File: config.mk
export PLATFORM = ihp-sg13g2
export DESIGN_NAME = pipe_ctrl
export DESIGN_NICKNAME = d
export VERILOG_FILES = /design/src/rtl/pipe_ctrl_pkg.sv /design/src/rtl/pipe_hazard_det.sv /design/src/rtl/pipe_ctrl.sv
export SDC_FILE = /design/constraint.sdc
export NUM_CORES = 1
export LEC_CHECK = 0
export BUFFER_PORTS_ARGS = -buffer_cell sg13g2_buf_1
export CORE_UTILIZATION = 40
export DETAILED_ROUTE_END_ITERATION = 10
export GPL_TIMING_DRIVEN = 1
export PLACE_DENSITY = 0.79
export SETUP_SLACK_MARGIN = 0.2
export SLEW_MARGIN = 15
export SYNTH_ARGS = -nofsm -noshare
export SYNTH_HDL_FRONTEND = slang
export SYNTH_HIERARCHICAL = 1
export SYNTH_SLANG_ARGS = --single-unit
File: constraint.sdc
create_clock -name clk -period 1.35 [get_ports clk]
set_input_delay 0.135 -clock clk [delete_from_list [all_inputs] [get_ports clk]]
set_output_delay 0.135 -clock clk [all_outputs]
set_load 0.01 [all_outputs]
File: src/rtl/pipe_ctrl_pkg.sv
// rtl/pipe_ctrl_pkg.sv - shared types and constants for the pipeline sequencing controller
// Purpose: FSM state encodings, the NOP word used for flush/bubble, and the
//          default address/register widths of the core.
package pipe_ctrl_pkg;

  localparam int AW_DEF = 16;
  localparam int RW_DEF = 5;

  // addi x0, x0, 0 : the word IF/ID and EX are loaded with on flush/bubble
  localparam logic [31:0] NOP_INSN = 32'h0000_0013;

  typedef enum logic [2:0] {
    ST_IDLE  = 3'd0,
    ST_RUN   = 3'd1,
    ST_STALL = 3'd2,
    ST_FLUSH = 3'd3,
    ST_HALT  = 3'd4,
    ST_STEP  = 3'd5
  } pipe_state_e;

endpackage

File: src/rtl/pipe_hazard_det.sv
// rtl/pipe_hazard_det.sv - combinational load-use hazard comparator
// Purpose: flags when the ID instruction reads a register that the load in EX
//          has not yet written back.
// Ports:   id_valid_i, id_rs1_i/id_rs2_i, id_use1_i/id_use2_i describe the ID
//          instruction; ex_load_i/ex_rd_i describe EX; hazard_o is the result.
module pipe_hazard_det
  import pipe_ctrl_pkg::*;
#(
  parameter int RW = RW_DEF
) (
  input  logic          id_valid_i,
  input  logic [RW-1:0] id_rs1_i,
  input  logic [RW-1:0] id_rs2_i,
  input  logic          id_use1_i,
  input  logic          id_use2_i,
  input  logic          ex_load_i,
  input  logic [RW-1:0] ex_rd_i,
  output logic          hazard_o
);

  logic rs1_hit;
  logic rs2_hit;

  assign rs1_hit = id_use1_i & (id_rs1_i == ex_rd_i);
  assign rs2_hit = id_use2_i & (id_rs2_i == ex_rd_i);

  // x0 is never written, so a load targeting it cannot create a dependency
  assign hazard_o = id_valid_i & ex_load_i & (ex_rd_i != '0) & (rs1_hit | rs2_hit);

endmodule

File: src/rtl/pipe_ctrl.sv
// rtl/pipe_ctrl.sv - IF/ID/EX pipeline sequencing controller
// Purpose: each cycle decides PC advance/redirect, IF/ID load/flush/hold and
//          EX bubble; handles taken branches, load-use stalls, HALT opcode and
//          debug halt/step/resume. Owns no datapath state.
// Ports:   start_i, dbg_*_i       - run control and debug interface
//          id_*_i, ex_*_i         - ID/EX instruction info for hazard and HALT
//          br_taken_i/br_target_i - branch resolution from EX
//          pc_*_o, ifid_*_o, ex_bubble_o - pipeline control (combinational)
//          halted_o, state_o, cyc_cnt_o, stall_cnt_o - status (registered)
module pipe_ctrl
  import pipe_ctrl_pkg::*;
#(
  parameter int AW        = AW_DEF,
  parameter int RW        = RW_DEF,
  parameter int LOAD_LAT  = 2,
  parameter int FLUSH_CYC = 1
) (
  input  logic          clk,
  input  logic          rst,
  input  logic          start_i,
  input  logic          dbg_halt_i,
  input  logic          dbg_step_i,
  input  logic          dbg_resume_i,
  input  logic          id_valid_i,
  input  logic          id_halt_i,
  input  logic [RW-1:0] id_rs1_i,
  input  logic [RW-1:0] id_rs2_i,
  input  logic          id_use1_i,
  input  logic          id_use2_i,
  input  logic          ex_load_i,
  input  logic [RW-1:0] ex_rd_i,
  input  logic          br_taken_i,
  input  logic [AW-1:0] br_target_i,
  output logic          pc_en_o,
  output logic          pc_load_o,
  output logic [AW-1:0] pc_target_o,
  output logic          ifid_en_o,
  output logic          ifid_flush_o,
  output logic          ex_bubble_o,
  output logic          halted_o,
  output logic [2:0]    state_o,
  output logic [31:0]   cyc_cnt_o,
  output logic [15:0]   stall_cnt_o
);

  localparam logic [3:0] SCNT_INIT = 4'(LOAD_LAT - 1);
  localparam logic [1:0] FCNT_INIT = 2'(FLUSH_CYC);

  pipe_state_e state_q, state_d;
  logic [3:0]  scnt_q, scnt_d;
  logic [1:0]  fcnt_q, fcnt_d;
  logic [31:0] cyc_cnt_q;
  logic [15:0] stall_cnt_q;
  logic        hazard;
  logic        stall_hit;
  logic        id_is_halt;

  pipe_hazard_det #(.RW(RW)) u_hazard (
    .id_valid_i (id_valid_i),
    .id_rs1_i   (id_rs1_i),
    .id_rs2_i   (id_rs2_i),
    .id_use1_i  (id_use1_i),
    .id_use2_i  (id_use2_i),
    .ex_load_i  (ex_load_i),
    .ex_rd_i    (ex_rd_i),
    .hazard_o   (hazard)
  );

  assign id_is_halt  = id_valid_i & id_halt_i;
  assign pc_target_o = br_target_i;
  assign state_o     = state_q;
  assign cyc_cnt_o   = cyc_cnt_q;
  assign stall_cnt_o = stall_cnt_q;

  always_comb begin
    pc_en_o      = 1'b0;
    pc_load_o    = 1'b0;
    ifid_en_o    = 1'b0;
    ifid_flush_o = 1'b0;
    ex_bubble_o  = 1'b0;
    halted_o     = 1'b0;
    stall_hit    = 1'b0;
    state_d      = state_q;
    scnt_d       = scnt_q;
    fcnt_d       = fcnt_q;

    unique case (state_q)
      ST_IDLE: begin
        ifid_flush_o = 1'b1;
        ex_bubble_o  = 1'b1;
        if (start_i) state_d = ST_RUN;
      end

      ST_RUN, ST_STALL: begin
        if (br_taken_i) begin
          // redirect wins over everything, including an in-progress stall
          pc_load_o    = 1'b1;
          pc_en_o      = 1'b1;
          ifid_flush_o = 1'b1;
          ex_bubble_o  = 1'b1;
          scnt_d       = '0;
          if (FLUSH_CYC > 0) begin
            state_d = ST_FLUSH;
            fcnt_d  = FCNT_INIT;
          end else begin
            state_d = ST_RUN;
          end
        end else if (state_q == ST_STALL) begin
          ex_bubble_o = 1'b1;
          stall_hit   = 1'b1;
          // the detecting RUN cycle is the first stall cycle, so STALL
          // covers the remaining LOAD_LAT-1 cycles
          if (scnt_q <= 4'd1) begin
            scnt_d  = '0;
            state_d = ST_RUN;
          end else begin
            scnt_d = scnt_q - 4'd1;
          end
        end else if (id_is_halt) begin
          ex_bubble_o = 1'b1;
          state_d     = ST_HALT;
        end else if (hazard) begin
          ex_bubble_o = 1'b1;
          stall_hit   = 1'b1;
          if (LOAD_LAT > 1) begin
            state_d = ST_STALL;
            scnt_d  = SCNT_INIT;
          end
        end else if (dbg_halt_i) begin
          ex_bubble_o = 1'b1;
          state_d     = ST_HALT;
        end else begin
          pc_en_o   = 1'b1;
          ifid_en_o = 1'b1;
        end
      end

      ST_FLUSH: begin
        // EX holds a bubble here, so any br_taken is stale and ignored
        pc_en_o      = 1'b1;
        ifid_flush_o = 1'b1;
        ex_bubble_o  = 1'b1;
        if (fcnt_q <= 2'd1) begin
          fcnt_d  = '0;
          state_d = ST_RUN;
        end else begin
          fcnt_d = fcnt_q - 2'd1;
        end
      end

      ST_HALT: begin
        halted_o    = 1'b1;
        ex_bubble_o = 1'b1;
        // a held HALT opcode pins the core here until reset
        if (dbg_resume_i) begin
          if (!id_is_halt) state_d = ST_RUN;
        end else if (dbg_step_i && !id_is_halt) begin
          state_d = ST_STEP;
        end
      end

      ST_STEP: begin
        if (br_taken_i) begin
          pc_load_o    = 1'b1;
          pc_en_o      = 1'b1;
          ifid_flush_o = 1'b1;
          ex_bubble_o  = 1'b1;
        end else begin
          pc_en_o   = 1'b1;
          ifid_en_o = 1'b1;
        end
        state_d = ST_HALT;
      end

      default: state_d = ST_IDLE;
    endcase
  end

  always_ff @(posedge clk or posedge rst) begin
    if (rst) begin
      state_q     <= ST_IDLE;
      scnt_q      <= '0;
      fcnt_q      <= '0;
      cyc_cnt_q   <= '0;
      stall_cnt_q <= '0;
    end else begin
      state_q <= state_d;
      scnt_q  <= scnt_d;
      fcnt_q  <= fcnt_d;
      if (state_q == ST_RUN || state_q == ST_STALL || state_q == ST_FLUSH)
        cyc_cnt_q <= cyc_cnt_q + 32'd1;
      // counts every load-use hold cycle, including the detecting RUN cycle
      if (stall_hit && stall_cnt_q != 16'hFFFF)
        stall_cnt_q <= stall_cnt_q + 16'd1;
    end
  end

endmodule
# Yosys cells after proc, flatten, opt, wreduce, memory -nomap -nowiden
# Cells that the tools add are included.
# classes
mul,0
magnitude_cmp,2
n_shift,0
bitwise,7
n_eq_ne,16
reduce_logical,17
div,0
n_mux,44
add_sub_neg,4
# ops
cell,n
2-to-1 mux 3 bit,11
"adder 32 x 1 -> 32 bit, second input constant",1
2-to-1 mux 1 bit,20
2-to-1 mux 4 bit,5
"adder 16 x 1 -> 16 bit, second input constant",1
"!= test 16 bit, second input constant",1
case mux 3 bit (5 select lines),1
equality test 5 bit,2
bitwise AND 1 bit,6
"equality test 3 x 2 -> 1 bit, second input constant",2
"equality test 3 bit, second input constant",2
"!= test 2 bit, second input constant",3
"!= test 3 bit, second input constant",2
"!= test 6 bit, second input constant",1
case mux 1 bit (2 select lines),3
AND reduction 6 bit,1
OR reduction 2 bit,3
OR reduction 3 bit,2
nonzero test 5 bit,1
"less-or-equal comparator 4 x 1 -> 1 bit, second input constant",1
2-to-1 mux 2 bit,2
"!= test 4 bit, second input constant",1
case mux 2 bit (2 select lines),1
"subtractor 4 x 1 -> 4 bit, second input constant",1
14 further kinds,16
# totals
romBits,0
latchBits,0
wordCells,95
output_inout_bits,73
inputBits,43
n_memories,0
ff_bits,57
ramBits,0

# Logic depth before layout (Yosys ltp)
# Gate-level depths: netlist of run 1.
# logic_depth
depth_word,10
ltp_mapped,9
mapped_depth_nobuf,9

# Cells and area by module
# Netlist of run 1, hierarchy kept.
# modules_own_cells
mod,instances,area_each_um2,cells_per_inst,seq_area_each_um2
pipe_ctrl,1,5201.8,293,2792.4
pipe_hazard_det,1,244.9,18,0.0

# Least setup slack after synthesis of run 1
# OpenSTA, ideal clock, no wires.
# synth_timing
path_type,input to register
start,input ex_rd_i[4]
end,register stall_cnt_q[3] (netlist: stall_cnt_o[3])
stages,8
path_buffers,0
t_arrival_ns,1.295
required_ns,1.227
setup_time_ns,0.123
path_slack_ns,-0.068
cell_sequence,xor2_1 nor4_2 nand3_1 a21oi_1 nand4_1 a22oi_1 nand4_1 xnor2_1
# synth_between
elab_chain_cells,10
elab_cells_between_ends,14
cone_classes,2 x eq/ne; 5 x mux; 5 x bitwise; 2 x reduce/logical
# synth_rtl
element,line,rtl
from (decl),pipe_ctrl.sv:31,"input logic [RW-1:0] ex_rd_i,"
equality test 5 bit (on tied branches),"pipe_hazard_det.sv:24, pipe_hazard_det.sv:25",
bitwise AND 1 bit (on tied branches),"pipe_hazard_det.sv:24, pipe_hazard_det.sv:25",
OR 1 bit,pipe_hazard_det.sv:28,assign hazard_o = id_valid_i & ex_load_i & (ex_rd_i != '0) & (rs1_hit | rs2_hit);
bitwise AND 1 bit (*),pipe_hazard_det.sv:28,
net hazard,pipe_ctrl.sv:54,logic hazard;
2-to-1 mux 1 bit (*),pipe_ctrl.sv:122,end else if (hazard) begin
2-to-1 mux 1 bit (*),pipe_ctrl.sv:119,end else if (id_is_halt) begin
2-to-1 mux 1 bit (*),pipe_ctrl.sv:108,end else if (state_q == ST_STALL) begin
2-to-1 mux 1 bit (*),pipe_ctrl.sv:95,if (br_taken_i) begin
2-to-1 mux 1 bit (*),pipe_ctrl.sv:87,unique case (state_q)
logical AND 1 bit (*),pipe_ctrl.sv:193,if (stall_hit && stall_cnt_q != 16'hFFFF)
to (signal assigned),pipe_ctrl.sv:194,stall_cnt_q <= stall_cnt_q + 16'd1;
to (decl),pipe_ctrl.sv:53,logic [15:0] stall_cnt_q;
# Mark *: on every way through the listed nets, which the timed path passes. The rest lies on a longest branch.
# A chain may end at the register's enable or synchronous reset.

# Worst setup path after layout of run 1
# layout_timing
start,input id_rs1_i[0]
end,output ex_bubble_o
# layout_between
elab_chain_cells,9
# layout_rtl
element,line,rtl
from (decl),pipe_ctrl.sv:26,"input logic [RW-1:0] id_rs1_i,"
equality test 5 bit,pipe_hazard_det.sv:24,assign rs1_hit = id_use1_i & (id_rs1_i == ex_rd_i);
bitwise AND 1 bit,pipe_hazard_det.sv:24,
OR 1 bit,pipe_hazard_det.sv:28,
bitwise AND 1 bit,pipe_hazard_det.sv:28,
net hazard,pipe_ctrl.sv:54,
2-to-1 mux 1 bit,pipe_ctrl.sv:122,
2-to-1 mux 1 bit,pipe_ctrl.sv:119,
2-to-1 mux 1 bit,pipe_ctrl.sv:108,
2-to-1 mux 1 bit,pipe_ctrl.sv:95,
case mux 1 bit (3 select lines),pipe_ctrl.sv:87,
to (decl),pipe_ctrl.sv:39,"output logic ex_bubble_o,"
# The timed path passes the listed nets, and every way through them passes these cells.

==> results.sh, run 1 <==
export IMPL_drc_errors=0
export IMPL_grt_pass1_wl_um=17500
export IMPL_cts_sinks=57
export IMPL_netSwitchingFraction=0.229
export IMPL_drv_fanout=1
export IMPL_finalHoldViolations=0
export IMPL_synth_xor_area_frac=0.144
export IMPL_slowest_delay_ns=0.17
export IMPL_h_tree_depth=4
export IMPL_overflow=0
export IMPL_via_count=2678
export IMPL_cap_viol_max_count=0
export IMPL_synth_compound_area_frac=0.0726
export IMPL_hpwl_um=8020
export IMPL_violations="fanout limit"
export IMPL_firstDrtPassIters=4
export IMPL_crit_path_start="id_rs1_i[0]"
export IMPL_final_cell_mix="buf_1 (123), dfrbpq_1 (46), xnor2_1 (35)"
export IMPL_clockRootBuffer="buf_4"
export IMPL_area_growth_pct=35.8
export IMPL_drt_wl_total_um=11200
export IMPL_core_um2=13200
export IMPL_reg2reg_slack_ns=0.14
export IMPL_synth_comb_area_leader="simple AND/OR/NAND/NOR gates"
export IMPL_cp_slowest_cell="nor4_2"
export IMPL_clk_latency_ns=0.32
export IMPL_synth_nets=354
export IMPL_ir_drop_uv=11700
export IMPL_clockPowerShare=0.266
export IMPL_setup_ws_ns=0.0969
export IMPL_cts_tree="done"
export IMPL_dieArea_um2=23000
export IMPL_seqCellArea_um2=2810
export IMPL_r2r_start="cyc_cnt_o[4]"
export IMPL_dp_cells=403
export IMPL_power_density_nw_per_um2=750
export IMPL_final_max_slew_viol_count=0
export IMPL_max_freq_mhz=798
export IMPL_critPathArrivalTime_ns=1.12
export IMPL_p_int_uw=4280
export IMPL_fin_skew_ns=0.00497
export IMPL_layoutNonFillerInstCount=472
export IMPL_finalWeightedCongestion=0.597
export IMPL_die_x_um=152
export IMPL_power_switching_uw=1270
export IMPL_crit_fanout=3
export IMPL_synth_avg_cell_area_um2=17.5
export IMPL_tightest_slew_ns=0.247
export IMPL_worstSetupEndpointType="output port"
export IMPL_p_seq_frac=0.488
export IMPL_layout_commonest_cell="buf_1"
export IMPL_cts_inserted_buffers=17
export IMPL_track_usage=0.0661
export IMPL_setup_viol=0
export IMPL_cp_cell_sequence="buf_2, xor2_1, nor4_2, nand3_1, a21oi_2, nor2_2, buf_1, nand2_2, o21ai_1, o21ai_1, buf_2"
export IMPL_syn_inst=311
export IMPL_antenna_left=0
export IMPL_worstSetupPathType="in2out"
export IMPL_rows=30
export IMPL_clk_path_buf_depth=2
export IMPL_fillers=699
export IMPL_p_leak_uw=0.415
export IMPL_reg2reg_depth=7
export IMPL_seq_area_frac_synth=0.513
export IMPL_rsz0062_at_grt="true"
export IMPL_initial_core_util=0.413
export IMPL_yosysWarnings=4
export IMPL_critPathCapture="ex_bubble_o"
export IMPL_grt_pass1_vias=2674
export IMPL_synth_simple_area_share=0.217
export IMPL_min_period_ns=1.25
export IMPL_relSlewSlack=0.902
export IMPL_num_antenna_cells=0
export IMPL_antenna_found_initial=0
export IMPL_synthMuxAreaShare=0.00333
export IMPL_start_kind="primary input"
export IMPL_yosysUniqueCellTypes=32
export IMPL_synthesis_area_um2=5450
export IMPL_drt_wirelength_per_cell_um=23.8
export IMPL_nets=503
export IMPL_drive_above_1_share=0.214
export IMPL_synth_seq_cells=57
export IMPL_r2r_end="cyc_cnt_o[31]"
export IMPL_design_area_um2=7400
export IMPL_pwr_share_comb=0.246
export IMPL_dpl_instance_area_um2=6100
export IMPL_ioPinCount=116
export IMPL_dieHeight_um=152
export IMPL_timing_final_crit_share=0.928
export IMPL_required_ns=1.22
export IMPL_ctsHoldBuffers=0
export IMPL_outcome="finished with violations"
export IMPL_hold_path_class="in2async"
export IMPL_place_ws_ns=-0.256
export IMPL_via_per_inst=5.67
export IMPL_multi_input_area_um2=2490
export IMPL_grt_start_max_net_pins=17
export IMPL_cts_clk_slew_worst_paths_ns=0.03
export IMPL_taps=0
export IMPL_port_buffers=83
export IMPL_drt_iter0_drc=165
==> repair_timing <==
action | CTS | global route
pin swaps | 31 | 37
endpoints found under the setup margin | 31 | 47
cloned | 0 | 0
endpoints found under the hold margin | 0 | 0
resized for setup | 50 | 37
setup buffers | 27 | 11
==> cells in the mapped netlist (all sizes together) <==
library cell  instances  area (µm²)
and2                 10        90.7
nor4                  6        98.0
o21ai                18         163
and4                  5        74.4
a22oi                 3        32.5
a221oi                2        29.0
mux2                  1        18.1
nand3b                1        12.7
nand2                22         160
xnor2                35         508
dfrbpq               57        2790
buf                  23         216
nor3                  8        72.6
a21o                  3        38.1
or2                   2        18.1
inv                  11        59.9
nor2                 19         145
xor2                 19         276
nand3                21         191
nand2b                9        81.6
nand4                15         163
nor2b                 5        49.0
a21oi                14         132
and3                  2        25.4
==> worst max-delay path: cells and delay by family <==
family,cells,cell delay [ns]
xor gates and xnor gates,1,0.11
AOI/OAI and AO/OA,3,0.23
buffers and inverters,3,0.24
and+or+nand+nor,4,0.40
==> sequential cells by signal (all words and copies together) (netlist names) <==
| register | count |
|---|---|
| cyc_cnt_o | 32 |
| state_o | 3 |
| stall_cnt_o | 16 |
| fcnt_q | 2 |
| scnt_q | 4 |
==> worst min-delay path by stage <==
stage                     from               to  slack, ns  cells past startpoint
2_1_floorplan        scnt_q[3]        scnt_q[3]       0.26                      2
3_3_place_gp   br_target_i[12]  pc_target_o[12]       0.27                      0
3_5_place_dp   br_target_i[12]  pc_target_o[12]       0.27                      0
4_1_cts                    rst        scnt_q[3]       0.08                      2
5_1_grt                    rst    cyc_cnt_o[14]       0.06                      2
6_report                   rst    cyc_cnt_o[14]       0.08                      2
==> metal layers <==
| layer | global-route usage | wire length (µm) |
|---|---|---|
| Metal5 | 0 | 0 |
| Metal4 | 0 | 274 |
| Metal3 | 0.0998 | 4610 |
| Metal2 | 0.174 | 6330 |
==> cell type report <==
| type | instances | area share |
|---|---|---|
| flip-flops and latches | 57 | 0.380 |
| multi-input cells | 220 | 0.336 |
| repair buffers | 153 | 0.210 |
| clock buffers | 24 | 0.0599 |
| inverters | 11 | 0.00859 |
| clock inverters | 7 | 0.00515 |
==> through the flow <==
step / hold slack [ns] / utilization / total power [µW] / TNS [ns]
finish: 0.0760 / 0.561 / 5550 / 0
global route: 0.0635 / 0.561 / 5830 / -0.0102
CTS: 0.0768 / 0.537 / 5420 / 0
detailed placement: 0.270 / 0.463 / 3620 / -3.01
global placement: 0.270 / 0.463 / 3590 / -2.06
floorplan: 0.259 / - / 3340 / -0.0232
==> logic make-up (layout without fill, tap and decap cells) <==
kind of cell / Yosys count / after routing
flops: 57 / 57
simple gates: 125 / 125
compound gates: 40 / 40
xor+xnor: 54 / 54
mux: 1 / 1
buf+inv: 34 / 195
==> power groups by stage <==
| stage | sequential [µW] | clock, µW | combinational [µW] |
|---|---|---|---|
| after global routing | 2730 | 1600 | 1500 |
| after detailed placement | 2730 | 0 | 885 |
| final | 2710 | 1480 | 1360 |
| after CTS | 2690 | 1510 | 1220 |
| after global placement | 2730 | 0 | 861 |
| after floorplan | 2740 | 0 | 604 |
(Power assumes the default switching activity.)
==> inputs of run 2 (changes only) <==
Settings changed: CTS_BUF_LIST from default to sg13g2_buf_4.
==> run 2 against run 1 <==
Against the previous run:
- highest routed layer unchanged
- die area stayed put
- worst hold slack improved by 0.046 ns
- largest power group unchanged
- via count decreased by 1.7%
- clock-buffer cell count down 7
- clock skew is 0.0026 ns higher
- critical path depth stayed put
- combinational power fell by 9.6%
- power shrank 13%
- the flow still finishes with violations (fanout limit)
- clock power decreased by 37%
- global-route usage barely moved
==> results.sh, run 2 (same netlist as run 1, synthesis figures left out) <==
export IMPL_cap_viol_max_count=0
export IMPL_rsz0062_at_grt="true"
export IMPL_finalHoldViolations=0
export IMPL_netSwitchingFraction=0.239
export IMPL_design_area_um2=7190
export IMPL_hpwl_um=8020
export IMPL_final_max_slew_viol_count=0
export IMPL_firstDrtPassIters=4
export IMPL_p_seq_frac=0.556
export IMPL_ir_drop_uv=8290
export IMPL_p_leak_uw=0.417
export IMPL_max_freq_mhz=835
export IMPL_pwr_share_comb=0.253
export IMPL_drt_wl_total_um=11000
export IMPL_layout_commonest_cell="buf_1"
export IMPL_taps=0
export IMPL_final_cell_mix="buf_1 (114), dfrbpq_1 (44), xnor2_1 (35)"
export IMPL_cts_tree="done"
export IMPL_area_growth_pct=31.9
export IMPL_clockPowerShare=0.191
export IMPL_violations="fanout limit"
export IMPL_initial_core_util=0.413
export IMPL_dieHeight_um=152
export IMPL_setup_ws_ns=0.153
export IMPL_relSlewSlack=0.909
export IMPL_drt_wirelength_per_cell_um=23.5
export IMPL_grt_pass1_vias=2652
export IMPL_clk_latency_ns=0.28
export IMPL_fin_skew_ns=0.00759
export IMPL_p_int_uw=3690
export IMPL_drc_errors=0
export IMPL_via_count=2633
export IMPL_timing_final_crit_share=0.887
export IMPL_drt_iter0_drc=191
export IMPL_wl_metal3_um=4560
export IMPL_antenna_found_initial=0
export IMPL_clockRootBuffer="buf_4"
export IMPL_core_um2=13200
export IMPL_num_antenna_cells=0
export IMPL_wl_metal2_um=6290
export IMPL_whs_ns=0.122
export IMPL_grt_start_max_net_pins=17
export IMPL_cts_clk_slew_worst_paths_ns=0.04
export IMPL_tightest_slew_ns=0.229
export IMPL_ioPinCount=116
export IMPL_critPathArrivalTime_ns=1.36
export IMPL_setup_viol=0
export IMPL_crit_fanout=4
export IMPL_start_kind="primary input"
export IMPL_outcome="finished with violations"
export IMPL_dieArea_um2=23000
export IMPL_port_buffers=83
export IMPL_rows=30
export IMPL_grt_pass1_wl_um=17200
export IMPL_track_usage=0.0658
export IMPL_power_switching_uw=1160
export IMPL_die_x_um=152
export IMPL_largest_register_ffs=32
export IMPL_clk_path_buf_depth=2
export IMPL_finalWeightedCongestion=0.597
export IMPL_dpl_instance_area_um2=6100
export IMPL_seqCellArea_um2=2820
export IMPL_drive_above_1_share=0.220
export IMPL_worstSetupPathType="in2reg"
export IMPL_min_period_ns=1.20
export IMPL_wl_metal4_um=148
export IMPL_antenna_left=0
export IMPL_power_density_nw_per_um2=675
export IMPL_fillers=730
export IMPL_cts_inserted_buffers=17
export IMPL_worstSetupEndpointType="register"
export IMPL_multi_input_area_um2=2500
export IMPL_hold_path_class="in2async"
export IMPL_via_per_inst=5.61
export IMPL_nets=500
export IMPL_h_tree_depth=4
export IMPL_required_ns=1.51
export IMPL_place_ws_ns=-0.256
export IMPL_cts_sinks=57
export IMPL_drv_fanout=1
export IMPL_overflow=0
run 2: cell count changes in the layout (fill, tap and decap cells not counted), moves of 2 or more:
cell,delta
nand2_2,+3
buf_4,+17
buf_2,-2
inv_1,+8
buf_8,-14
dfrbpq_1,-2
nand2_1,-3
buf_1,-9
dfrbpq_2,+2
buf_16,-2
run 2: per-stage QoR:
step                      power, µW  setup TNS [ns]  cells   util
after global routing           5120               0    469  0.546
after floorplan                3340         -0.0232    311      -
after detailed placement       3620           -3.01    403  0.463
final                          4850               0    469  0.546
after CTS                      4740               0    458  0.517
after global placement         3590           -2.06    403  0.463
run 2: cell type report:
| class | instances | share of cell area |
|---|---|---|
| inverters | 11 | 0.00858 |
| flip-flops and latches | 57 | 0.392 |
| repair buffers | 150 | 0.207 |
| clock buffers | 17 | 0.0343 |
| multi-input cells | 220 | 0.347 |
| clock inverters | 14 | 0.0106 |
run 2: path summary, 6_finish.rpt:
kind | from | endpoint | slack [ns] | depth (start not counted)
min in group clk | dbg_resume_i | state_o[2] | 0.15 | 4
min | rst | cyc_cnt_o[14] | 0.12 | 2
max reg2reg | cyc_cnt_o[1] | cyc_cnt_o[24] | 0.19 | 7
max in group asynchronous | rst | stall_cnt_o[9] | 0.76 | 4
max | id_rs2_i[1] | stall_cnt_o[0] | 0.15 | 11
min reg2reg | cyc_cnt_o[31] | cyc_cnt_o[31] | 0.28 | 1
run 2: power by group through the flow:
| stage | clock [µW] | sequential [µW] | combinational (µW) |
|---|---|---|---|
| after floorplan | 0 | 2740 | 604 |
| after global placement | 0 | 2730 | 861 |
| after detailed placement | 0 | 2730 | 885 |
| after CTS | 952 | 2680 | 1110 |
| after global routing | 1050 | 2720 | 1350 |
| final | 926 | 2700 | 1230 |
run 2: worst max-delay path, stage by stage:
cell and delay (ns):
buf_8 0.06, xor2_1 0.11, nor4_2 0.15, nand3_1 0.12, a21oi_2 0.12, nand4_1 0.13, buf_4 0.12, a22oi_1 0.14
buf_1 0.11, buf_1 0.07, xor2_1 0.09
run 2: what timing repair did:
item	4_1_cts	5_1_grt
resized for setup	44	44
setup buffers	24	11
pin swaps	32	30
hold buffers	0	0
setup endpoints to repair	36	48
cloned	0	0
run 2: per-layer routing:
metal / share of wire / track usage
Metal3: 0.41 / 0.0984
Metal4: 0.013 / 0
Metal2: 0.57 / 0.174
Metal5: 0 / 0
